`src/rtl/edge_point_reader.sv`:
```
// rtl/edge_point_reader.sv - raster-scans the labelled edge BRAM and streams (x,y) of pixels matching a bin
module edge_point_reader #(
    parameter int H_PIXELS     = 640,
    parameter int V_PIXELS     = 480,
    parameter int READ_LATENCY = 2,
    parameter int FIFO_DEPTH   = 8
) (
    input  logic        clk,
    input  logic        rst_n,
    input  logic        start,
    input  logic [2:0]  bin_sel,
    output logic [18:0] edge_addr_read,
    input  logic [2:0]  bram_read,
    output logic        point_valid,
    input  logic        point_ready,
    output logic [9:0]  point_x,
    output logic [8:0]  point_y,
    output logic [11:0] point_count,
    output logic        busy,
    output logic        done
);
    localparam int PW = $clog2(FIFO_DEPTH);
    localparam int CW = PW + 1;
    localparam logic [18:0] LAST_ADDR = 19'(H_PIXELS * V_PIXELS - 1);
    localparam logic [9:0]  LAST_X    = 10'(H_PIXELS - 1);
    localparam logic [8:0]  LAST_Y    = 9'(V_PIXELS - 1);

    typedef enum logic [1:0] {IDLE, SCAN, DRAIN, FIN} state_t;

    state_t          state_q, state_d;
    logic [2:0]      bin_q, bin_d;
    logic [9:0]      x_q, x_d;
    logic [8:0]      y_q, y_d;
    logic [18:0]     addr_q, addr_d;
    logic [11:0]     count_q, count_d;
    logic            busy_q, busy_d;
    logic            done_q, done_d;

    logic            pipe_v_q [READ_LATENCY];
    logic            pipe_v_d [READ_LATENCY];
    logic [9:0]      pipe_x_q [READ_LATENCY];
    logic [9:0]      pipe_x_d [READ_LATENCY];
    logic [8:0]      pipe_y_q [READ_LATENCY];
    logic [8:0]      pipe_y_d [READ_LATENCY];

    logic [18:0]     fifo_mem_q [FIFO_DEPTH];
    logic [18:0]     fifo_mem_d [FIFO_DEPTH];
    logic [PW-1:0]   wr_ptr_q, wr_ptr_d, rd_ptr_q, rd_ptr_d;
    logic [CW-1:0]   fifo_cnt_q, fifo_cnt_d;

    logic [CW-1:0]   inflight;
    logic [CW-1:0]   free_cnt;
    logic            issue, push, pop;
    logic [18:0]     head;

    always_comb begin
        state_d    = state_q;
        bin_d      = bin_q;
        x_d        = x_q;
        y_d        = y_q;
        addr_d     = addr_q;
        count_d    = count_q;
        busy_d     = busy_q;
        done_d     = done_q;
        pipe_v_d   = pipe_v_q;
        pipe_x_d   = pipe_x_q;
        pipe_y_d   = pipe_y_q;
        fifo_mem_d = fifo_mem_q;
        wr_ptr_d   = wr_ptr_q;
        rd_ptr_d   = rd_ptr_q;
        fifo_cnt_d = fifo_cnt_q;

        inflight = '0;
        for (int i = 0; i < READ_LATENCY; i++) begin
            inflight = inflight + CW'(pipe_v_q[i]);
        end
        free_cnt = CW'(FIFO_DEPTH) - fifo_cnt_q;
        // Every read in flight has a reserved FIFO slot, so a push can never overflow.
        issue = (state_q == SCAN) && (free_cnt > inflight);
        head  = fifo_mem_q[rd_ptr_q];
        pop   = (fifo_cnt_q != '0) && point_ready;
        push  = pipe_v_q[READ_LATENCY-1] && (bram_read != 3'd0) &&
                ((bin_q == 3'd0) || (bram_read == bin_q));

        pipe_v_d[0] = issue;
        pipe_x_d[0] = x_q;
        pipe_y_d[0] = y_q;
        for (int i = 1; i < READ_LATENCY; i++) begin
            pipe_v_d[i] = pipe_v_q[i-1];
            pipe_x_d[i] = pipe_x_q[i-1];
            pipe_y_d[i] = pipe_y_q[i-1];
        end

        if (push) begin
            fifo_mem_d[wr_ptr_q] = {pipe_y_q[READ_LATENCY-1], pipe_x_q[READ_LATENCY-1]};
            wr_ptr_d = wr_ptr_q + 1'b1;
        end
        if (pop) begin
            rd_ptr_d = rd_ptr_q + 1'b1;
            if (count_q != 12'hFFF) begin
                count_d = count_q + 12'd1;
            end
        end
        case ({push, pop})
            2'b10:   fifo_cnt_d = fifo_cnt_q + 1'b1;
            2'b01:   fifo_cnt_d = fifo_cnt_q - 1'b1;
            default: fifo_cnt_d = fifo_cnt_q;
        endcase

        case (state_q)
            IDLE: begin
                if (start) begin
                    bin_d   = bin_sel;
                    x_d     = '0;
                    y_d     = '0;
                    addr_d  = '0;
                    count_d = '0;
                    done_d  = 1'b0;
                    busy_d  = 1'b1;
                    state_d = SCAN;
                end
            end
            SCAN: begin
                if (issue) begin
                    if (addr_q == LAST_ADDR) begin
                        state_d = DRAIN;
                    end else begin
                        addr_d = addr_q + 19'd1;
                        if (x_q == LAST_X) begin
                            x_d = '0;
                            y_d = (y_q == LAST_Y) ? y_q : y_q + 9'd1;
                        end else begin
                            x_d = x_q + 10'd1;
                        end
                    end
                end
            end
            DRAIN: begin
                if ((inflight == '0) && (fifo_cnt_q == '0)) begin
                    state_d = FIN;
                end
            end
            FIN: begin
                busy_d  = 1'b0;
                done_d  = 1'b1;
                state_d = IDLE;
            end
            default: state_d = IDLE;
        endcase
    end

    always_ff @(posedge clk or negedge rst_n) begin
        if (!rst_n) begin
            state_q    <= IDLE;
            bin_q      <= '0;
            x_q        <= '0;
            y_q        <= '0;
            addr_q     <= '0;
            count_q    <= '0;
            busy_q     <= 1'b0;
            done_q     <= 1'b0;
            wr_ptr_q   <= '0;
            rd_ptr_q   <= '0;
            fifo_cnt_q <= '0;
            for (int i = 0; i < READ_LATENCY; i++) begin
                pipe_v_q[i] <= 1'b0;
                pipe_x_q[i] <= '0;
                pipe_y_q[i] <= '0;
            end
            for (int i = 0; i < FIFO_DEPTH; i++) begin
                fifo_mem_q[i] <= '0;
            end
        end else begin
            state_q    <= state_d;
            bin_q      <= bin_d;
            x_q        <= x_d;
            y_q        <= y_d;
            addr_q     <= addr_d;
            count_q    <= count_d;
            busy_q     <= busy_d;
            done_q     <= done_d;
            wr_ptr_q   <= wr_ptr_d;
            rd_ptr_q   <= rd_ptr_d;
            fifo_cnt_q <= fifo_cnt_d;
            pipe_v_q   <= pipe_v_d;
            pipe_x_q   <= pipe_x_d;
            pipe_y_q   <= pipe_y_d;
            fifo_mem_q <= fifo_mem_d;
        end
    end

    assign edge_addr_read = addr_q;
    assign point_valid    = (fifo_cnt_q != '0);
    assign point_x        = head[9:0];
    assign point_y        = head[18:10];
    assign point_count    = count_q;
    assign busy           = busy_q;
    assign done           = done_q;
endmodule

```
`config.mk`:
```
export PLATFORM = ihp-sg13g2
export DESIGN_NAME = edge_point_reader
export DESIGN_NICKNAME = d
export VERILOG_FILES = /design/src/rtl/edge_point_reader.sv
export SDC_FILE = /design/constraint.sdc
export NUM_CORES = 1
export LEC_CHECK = 0
export BUFFER_PORTS_ARGS = -buffer_cell sg13g2_buf_2
export CORE_ASPECT_RATIO = 1.5
export CORE_UTILIZATION = 60
export CTS_CLUSTER_SIZE = 6
export DETAILED_ROUTE_END_ITERATION = 7
export GPL_ROUTABILITY_DRIVEN = 1
export PLACE_DENSITY = 0.9
export RECOVER_POWER = 100
export SETUP_SLACK_MARGIN = 0.1
export SYNTH_ARGS = -nofsm -noshare
export SYNTH_HDL_FRONTEND = slang
export SYNTH_SLANG_ARGS = --single-unit
export TNS_END_PERCENT = 1
```
`constraint.sdc`:
```
create_clock -name clk -period 1.6 [get_ports clk]
set_input_delay 0.16 -clock clk [delete_from_list [all_inputs] [get_ports clk]]
set_output_delay 0.16 -clock clk [all_outputs]
set_load 0.01 [all_outputs]
```
==> results of run 1 <==
[cell families after synthesis]
logic type / Yosys count / share of synthesized area (%)
compound gates: 71 / 3.22
mux: 226 / 22.5
simple gates: 198 / 8.78
flops: 259 / 58.7
xor+xnor: 23 / 1.54
buf+inv: 104 / 5.25
[state kept, by name (all words and copies together), names as in the netlist, 10 cells and up]
signal / cells
edge_addr_read: 19
fifo_mem_q: 152
pipe_x_d: 10
pipe_x_q: 10
point_count: 12
x_q: 10
[final cells by class]
cell class              count  area [um^2]
multi-input cells         518         7830
fillers                  1293        10300
clock inverters             2         16.3
flip-flops and latches    259        12700
inverters                  18         98.0
clock buffers              57         2390
repair buffers            209         2340
[routing by layer]
layer / vias up / part of all wire, %
Metal1: 3759 / -
Metal5: - / 0
Metal3: 306 / 38
Metal2: 3814 / 57
Metal4: 0 / 5.7
[worst max-delay path: stages, from the launching register on]
cell and delay (ns):
dfrbpq_2 0.20, buf_1 0.08, xnor2_1 0.09, a221oi_1 0.15, nor2_1 0.08, o21ai_1 0.16, buf_8 0.13, buf_8 0.08
or4_1 0.10, buf_8 0.10, buf_8 0.09, mux2_1 0.18
[worst max path at each step]
stage | slack (ns) | depth (start not counted) | endpoint | startpoint
global route | -0.08 | 9 | fifo_mem_q[11] | bin_q[1]
finish | 0.03 | 11 | fifo_mem_q[122] | bin_q[2]
floorplan | 0.19 | 9 | y_q[3] | x_q[0]
detailed placement | -0.02 | 10 | fifo_mem_q[59] | bram_read[1]
CTS | 0.03 | 11 | fifo_mem_q[61] | bin_q[2]
global placement | -0.008 | 9 | fifo_mem_q[44] | bram_read[1]
[through the flow]
stage / total power (W) / util (%) / setup slack (ns) / cell area [um^2]
3_5_place_dp: 0.0168 / 63.1 / -0.0246 / 22500
6_report: 0.0241 / 71.2 / 0.0343 / 25400
2_1_floorplan: 0.0154 / - / 0.194 / 21600
3_3_place_gp: 0.0165 / 63.1 / -0.00773 / 22500
4_1_cts: 0.0238 / 70.2 / 0.0347 / 25000
5_1_grt: 0.0248 / 71.2 / -0.0789 / 25400
[layout by cell type, fill, tap and decap left out, types with 29 or more instances in the layout]
master,Yosys,final
buf_1,41,129
buf_16,1,54
buf_2,10,40
buf_8,12,39
dfrbpq_1,259,252
mux2_1,188,188
mux4_1,38,38
nand3_1,29,29
nor2_1,44,43
o21ai_1,31,31
[power by group through the flow]
stage,Clock (W),Combinational [W],Sequential [W]
6_report,0.00693,0.00507,0.0121
5_1_grt,0.00719,0.00538,0.0123
4_1_cts,0.00688,0.00484,0.0121
3_5_place_dp,0,0.00469,0.0121
3_3_place_gp,0,0.00456,0.0120
2_1_floorplan,0,0.00383,0.0116
[what timing repair did]
action / 4_1_cts / 5_1_grt
pin swaps: 3 / 17
setup buffers: 3 / 5
resized for setup: 17 / 65
setup endpoints to repair: 150 / 201
==> results_dict.tcl, run 1 <==
set metrics [dict create \
    yosys-top-cells-area "dfrbpq_1 59%, mux2_1 16%, mux4_1 6.7%, nor2_1 1.5%, buf_4 1.4%" \
    drv_fanout 0 \
    ys_seq_area_share_pct 58.7 \
    cts-root-buf "buf_8" \
    netlist.area_leader.share_pct 58.7 \
    synth_commonest_cells "259 x dfrbpq_1, 188 x mux2_1, 44 x nor2_1" \
    dp.cells 996 \
    whs_ns 0.0392 \
    slew_violations 0 \
    initial_core_util_pct 60.6 \
    yosysWarningCount 1 \
    grt_antenna_before_repair 0 \
    grt_pass1_vias 8077 \
    htreeDepth 3 \
    critPathArrivalTime_ns 1.75 \
    grtUsagemetal3_pct 13.6 \
    setup_viol 0 \
    clkSinkCount 259 \
    ys.flop_type "dfrbpq_1" \
    crit_path_end_kind "flop" \
    maxCapViolCount 0 \
    yosys.area.top_type "dfrbpq_1" \
    worstPathMaxFanout 7 \
    crit_required_ns 1.79 \
    tightest_slew_ns 0.374 \
    cts_tree "built" \
    max_freq_mhz 639 \
    drtPass1Iterations 5 \
    wl_per_cell_um 38.3 \
    p_switching_w 0.00516 \
    antenna_cells 0 \
    internal-power_w 0.0190 \
    layout.cells.non_filler 1063 \
    synth_area_mm2 0.0216 \
    critPathKind "flop to flop" \
    rsz0062_at_grt "yes" \
    max-vdd-ir-drop_mv 9.41 \
    grtUsagemetal2_pct 28.6 \
    synth-seq-cells 259 \
    r2r_end "fifo_mem_q[122]" \
    gp_congestion 0.524 \
    maxSlewHeadroom_pct 85.1 \
    wirelength_um 40700 \
    clk_pin_slew_ns 0.03 \
    whs_endpoint "bin_q[2]" \
    drt_iter0_markers 488 \
    clockPowerShare_pct 28.7 \
    power.leakage_nw 894 \
    vias_per_cell 7.41 \
    area_growth_pct 17.4 \
    ff2ff_setup_slack_ns 0.03 \
    finalCriticalPeriod_ns 1.57 \
    powerDensity_mw_per_mm2 951 \
    num_rows 61 \
    hold_violations 0 \
    pwr-share-seq_pct 50.3 \
    dieArea_mm2 0.0508 \
    grt_pass1_wl_um 60900 \
    holdPathStages 2 \
    drc 0 \
    ios 63 \
    p_sw_share_pct 21.4 \
    r2r-start "bin_q[2]" \
    grt_max_degree 9 \
    cts_buffers 53 \
    ant_nets 0 \
    yosysUniqueCellTypes 38 \
    final_nets 1069 \
    start_kind "flop" \
    tap_cells 0 \
    drive_gt1_share_pct 15.3 \
    wl_metal3_um 15400 \
    cts_hold_buffers 0 \
    synth_most_common_cell "dfrbpq_1" \
    avgSynthCellArea_um2 24.5 \
    status "finished, final reports clean" \
    track_usage_pct 10.3 \
    die-height_um 267 \
    dp.final_hpwl_um 25600 \
    top_usage_layer "Metal2" \
    core_mm2 0.0356 \
    chipWidth_um 190 \
    syn_nets 891 \
    port-buffer-count 62 \
    synth_cells 881 \
    rr_worst_depth 11 \
    fin_skew_ns 0.00755 \
    grtUsagemetal4_pct 0.682 \
    hold_class "primary input to flop" \
    hold_path.startpoint "bin_sel[2]" \
    period_share_pct 97.9 \
    grt-ovfl-total 0 \
    pwr-share-comb_pct 21.0 \
    clockBufferDepth 3 \
    wl_metal4_um 2300 \
    setup_tns_ns 0 \
    num_vias 7879 \
    wl_metal2_um 23000 \
    clock_latency_ns 0.32 \
]
No activity file was read; power rests on OpenSTA's default activity.
==> run 2: changes to the inputs <==
--- a/config.mk
+++ b/config.mk
@@ -6,7 +6,7 @@
 export NUM_CORES = 1
 export LEC_CHECK = 0
 export BUFFER_PORTS_ARGS = -buffer_cell sg13g2_buf_2
-export CORE_ASPECT_RATIO = 1.5
+export CORE_ASPECT_RATIO = 0.7
 export CORE_UTILIZATION = 60
 export CTS_CLUSTER_SIZE = 6
 export DETAILED_ROUTE_END_ITERATION = 7
==> results_dict.tcl, run 2 (synthesis results as in run 1) <==
set metrics [dict create \
    critPathKind "flop to flop" \
    max_freq_mhz 635 \
    start_kind "flop" \
    cts_tree "built" \
    critPathArrivalTime_ns 1.76 \
    r2r-start "bin_q[2]" \
    antenna_cells 0 \
    num_rows 41 \
    cts_buffers 53 \
    wirelength_um 37400 \
    grt_max_degree 9 \
    tap_cells 0 \
    grt_antenna_before_repair 0 \
    mostFrequentLayoutCell "dfrbpq_1" \
    cts_hold_buffers 0 \
    vias_per_cell 6.99 \
    grt-ovfl-total 0 \
    startpoint "bin_q[2]" \
    placed_area_mm2 0.0224 \
    port-buffer-count 62 \
    top_register "fifo_mem_q" \
    crit_required_ns 1.79 \
    chipWidth_um 262 \
    ff2ff_setup_slack_ns 0.02 \
    tightest_slew_ns 0.304 \
    grt_pass1_vias 7865 \
    drv_fanout 0 \
    final_cell_mix "255 x dfrbpq_1, 188 x mux2_1, 133 x buf_1, 50 x buf_16" \
    die-height_um 194 \
    dp.final_hpwl_um 25700 \
    clock_latency_ns 0.31 \
    wl_metal2_um 20000 \
    grt_pass1_wl_um 57300 \
    dieArea_mm2 0.0507 \
    drtPass1Iterations 4 \
    max-vdd-ir-drop_mv 13.8 \
    ant_nets 0 \
    r2r_end "fifo_mem_q[55]" \
    hold_violations 0 \
    hold_class "primary input to flop" \
    whs_ns 0.0420 \
    cts-root-buf "buf_8" \
    crit_path_end "fifo_mem_q[55]" \
    wl_per_cell_um 35.0 \
    drive_gt1_share_pct 15.1 \
    crit_path_end_kind "flop" \
    gp_congestion 0.512 \
    postLayoutCoreUtil_pct 71.8 \
    fin_skew_ns 0.0101 \
    maxSlewHeadroom_pct 87.9 \
    slew_violations 0 \
    track_usage_pct 9.58 \
    finalCriticalPeriod_ns 1.58 \
    htreeDepth 3 \
    largest_reg_flops 152 \
    rsz0062_at_grt "yes" \
    status "finished, final reports clean" \
    worstPathMaxFanout 8 \
    core_mm2 0.0351 \
    initial_core_util_pct 61.5 \
    drt_iter0_markers 461 \
    period_share_pct 98.5 \
    final_nets 1074 \
    drc 0 \
    wl_metal4_um 1060 \
    fin_area_mm2 0.0252 \
    num_vias 7467 \
    clkSinkCount 259 \
    clockBufferDepth 3 \
    setup_viol 0 \
    area_growth_pct 16.6 \
    ios 63 \
    power.leakage_nw 857 \
    clk_pin_slew_ns 0.02 \
    holdPathStages 2 \
    powerDensity_mw_per_mm2 948 \
    rr_worst_depth 10 \
    maxCapViolCount 0 \
    wl_metal3_um 16300 \
]
==> run 2: cell count changes in the layout (fill, tap and decap cells not counted), sizes merged <==
cell / change
buf: +5
==> run 2: how the worst min path moves through the flow <==
stage | from | end | slack, ns
after global placement | pipe_y_d[4] | pipe_y_q[4] | 0.18
after floorplan | pipe_x_d[0] | pipe_x_q[0] | 0.18
after detailed placement | pipe_y_d[2] | pipe_y_q[2] | 0.18
after global routing | bin_sel[0] | bin_q[0] | 0.01
final | bin_sel[1] | bin_q[1] | 0.04
after CTS | bin_sel[1] | bin_q[1] | 0.03
==> run 2: per-stage QoR <==
stage	setup TNS (ns)	setup WS, ns	total power [W]	instances
after global routing	-2.60	-0.101	0.0247	1068
after detailed placement	-0.538	-0.0342	0.0168	988
after floorplan	0	0.194	0.0154	881
final	0	0.0244	0.0239	1068
after global placement	0	0.00295	0.0166	988
after CTS	0	0.00945	0.0238	1051
==> run 2: repair_timing <==
action | CTS | global route
hold endpoints to repair | 0 | 0
endpoints found under the setup margin | 180 | 219
pin swaps | 3 | 11
setup buffers | 4 | 17
resized for setup | 7 | 47
==> run 2: worst max-delay path: stages (launching register included) <==
cell and delay (ns):
dfrbpq_2 0.22, and2_1 0.12, a22oi_1 0.06, a221oi_1 0.15
o21ai_1 0.14, buf_4 0.13, buf_8 0.08, nor4_2 0.17
buf_8 0.15, buf_16 0.08, mux2_1 0.15
==> run 2: report_power, final <==
part	internal, W	switching [W]
sequential	0.0111	0.000943
combinational	0.00308	0.00193
clock	0.00475	0.00210
total	0.0189	0.00497
==> run 2: final cells by class <==
cell class	count	area, um^2
sequential	259	12700
fill	1299	9910
multi-input combinational	518	7820
clock buffer	57	2390
timing repair buffer	214	2180
inverter	18	98.0
clock inverter	2	16.3
==> run 2: per-layer routing <==
| metal | part of all wire (%) | up-vias | track usage (%) |
|---|---|---|---|
| Metal1 | - | 3768 | - |
| Metal2 | 54 | 3518 | 24.4 |
| Metal3 | 44 | 179 | 15.0 |
| Metal4 | 2.8 | 2 | 0.0614 |
| Metal5 | 0.0027 | - | 0 |
==> run 3: changes to the inputs <==
--- a/config.mk
+++ b/config.mk
@@ -6,7 +6,6 @@
 export NUM_CORES = 1
 export LEC_CHECK = 0
 export BUFFER_PORTS_ARGS = -buffer_cell sg13g2_buf_2
-export CORE_ASPECT_RATIO = 0.7
 export CORE_UTILIZATION = 60
 export CTS_CLUSTER_SIZE = 6
 export DETAILED_ROUTE_END_ITERATION = 7
==> results_dict.tcl, run 3 (synthesis results as in run 1) <==
set metrics [dict create \
    status "finished, final reports clean" \
    clkSinkCount 259 \
    core_mm2 0.0350 \
    clock_latency_ns 0.32 \
    max-vdd-ir-drop_mv 15.8 \
    holdPathStages 2 \
    wl_per_cell_um 35.3 \
    max_freq_mhz 655 \
    powerDensity_mw_per_mm2 949 \
    ff2ff_setup_slack_ns 0.07 \
    grt_antenna_before_repair 0 \
    grt_pass1_wl_um 55000 \
    die-height_um 225 \
    tightest_slew_ns 0.324 \
    worstPathMaxFanout 7 \
    start_kind "flop" \
    grt_pass1_vias 7709 \
    drt_iter0_markers 425 \
    vias_per_cell 7.06 \
    initial_core_util_pct 61.7 \
    rsz0062_at_grt "yes" \
    rr_worst_depth 9 \
    wirelength_um 37100 \
    hold_violations 0 \
    grtUsagemetal4_pct 0.0346 \
    gp_congestion 0.529 \
    antenna_cells 0 \
    grt_max_degree 9 \
    r2r_end "fifo_mem_q[123]" \
    largest_reg_flops 152 \
    grt-ovfl-total 0 \
    drv_fanout 0 \
    fin_skew_ns 0.00751 \
    grtUsagemetal2_pct 24.2 \
    top_usage_layer "Metal2" \
    whs_endpoint "bin_q[0]" \
    maxSlewHeadroom_pct 87.1 \
    hold_class "primary input to flop" \
    tap_cells 0 \
    total_power_w 0.0238 \
    ios 63 \
    top_register "fifo_mem_q" \
    dieArea_mm2 0.0505 \
    dp.final_hpwl_um 24600 \
    port-buffer-count 62 \
    slew_violations 0 \
    num_rows 49 \
    wl_metal4_um 1110 \
    cts_hold_buffers 0 \
    grtUsagemetal3_pct 13.6 \
    critPathKind "flop to flop" \
    mostFrequentLayoutCell "dfrbpq_1" \
    cts_tree "built" \
    cts-root-buf "buf_8" \
    crit_required_ns 1.79 \
    track_usage_pct 9.18 \
    cts_buffers 53 \
    period_share_pct 95.4 \
    final_nets 1057 \
    drive_gt1_share_pct 14.1 \
    nFillCells 1279 \
    area_growth_pct 16.2 \
    drc 0 \
    maxCapViolCount 0 \
    wl_metal2_um 21100 \
    htreeDepth 3 \
    hold_path.startpoint "bin_sel[0]" \
    chipWidth_um 225 \
    num_vias 7421 \
    ant_nets 0 \
    critPathArrivalTime_ns 1.72 \
    startpoint "bin_q[1]" \
    crit_path_end_kind "flop" \
    clockBufferDepth 3 \
    r2r-start "bin_q[1]" \
    finalCriticalPeriod_ns 1.53 \
    setup_viol 0 \
    final_cell_mix "254 x dfrbpq_1, 188 x mux2_1, 125 x buf_1, 52 x buf_16, 45 x nor2_1" \
    drtPass1Iterations 5 \
    wl_metal3_um 14800 \
    power.leakage_nw 862 \
    clk_pin_slew_ns 0.02 \
    whs_ns 0.0387 \
]
-- run 3: final cells by class --
class	count	area, um^2	area share, %
sequential	259	12700	50.5
multi-input combinational	518	7810	31.1
clock buffer	57	2390	9.51
timing repair buffer	197	2110	8.39
inverter	18	98.0	0.390
clock inverter	2	16.3	0.0650
-- run 3: routing by layer --
metal	part of all wire, %	up-vias
Metal1	-	3748
Metal2	57	3482
Metal3	40	191
Metal4	3.0	0
Metal5	0	-
-- run 3: worst max-delay path by stage --
stage                            to  slack, ns
global placement      fifo_mem_q[3]       0.02
finish              fifo_mem_q[123]       0.07
floorplan                    y_q[3]       0.19
CTS                 fifo_mem_q[144]       0.04
detailed placement    fifo_cnt_q[2]      -0.01
global route        fifo_mem_q[123]      -0.04
-- run 3: power by group --
group | total, W | switching, W | internal, W
Sequential | 0.0121 | 0.000971 | 0.0111
Combinational | 0.00492 | 0.00188 | 0.00304
Clock | 0.00685 | 0.00211 | 0.00475
-- run 3: metrics by stage --
| step | util, % | cell area, um^2 | setup slack (ns) | std cells | setup TNS, ns |
|---|---|---|---|---|---|
| finish | 71.7 | 25100 | 0.0737 | 1051 | 0 |
| global route | 71.7 | 25100 | -0.0367 | 1051 | -0.287 |
| CTS | 70.6 | 24700 | 0.0374 | 1044 | 0 |
| detailed placement | 63.6 | 22300 | -0.0108 | 984 | -0.0196 |
| global placement | 63.6 | 22300 | 0.0224 | 984 | 0 |
| floorplan | - | 21600 | 0.194 | 881 | 0 |
-- run 3: critical path: stages (launching register included) --
cell,delay [ns]
dfrbpq_2,0.21
and2_1,0.11
a22oi_1,0.06
a221oi_1,0.14
o21ai_1,0.13
buf_8,0.11
buf_8,0.08
or4_1,0.28
buf_8,0.14
mux2_1,0.14
-- run 3: timing repair --
item | in CTS | in global routing
setup buffers | 1 | 7
setup endpoints to repair | 130 | 203
cloned | 0 | 0
pin swaps | 3 | 13
resized for setup | 7 | 66
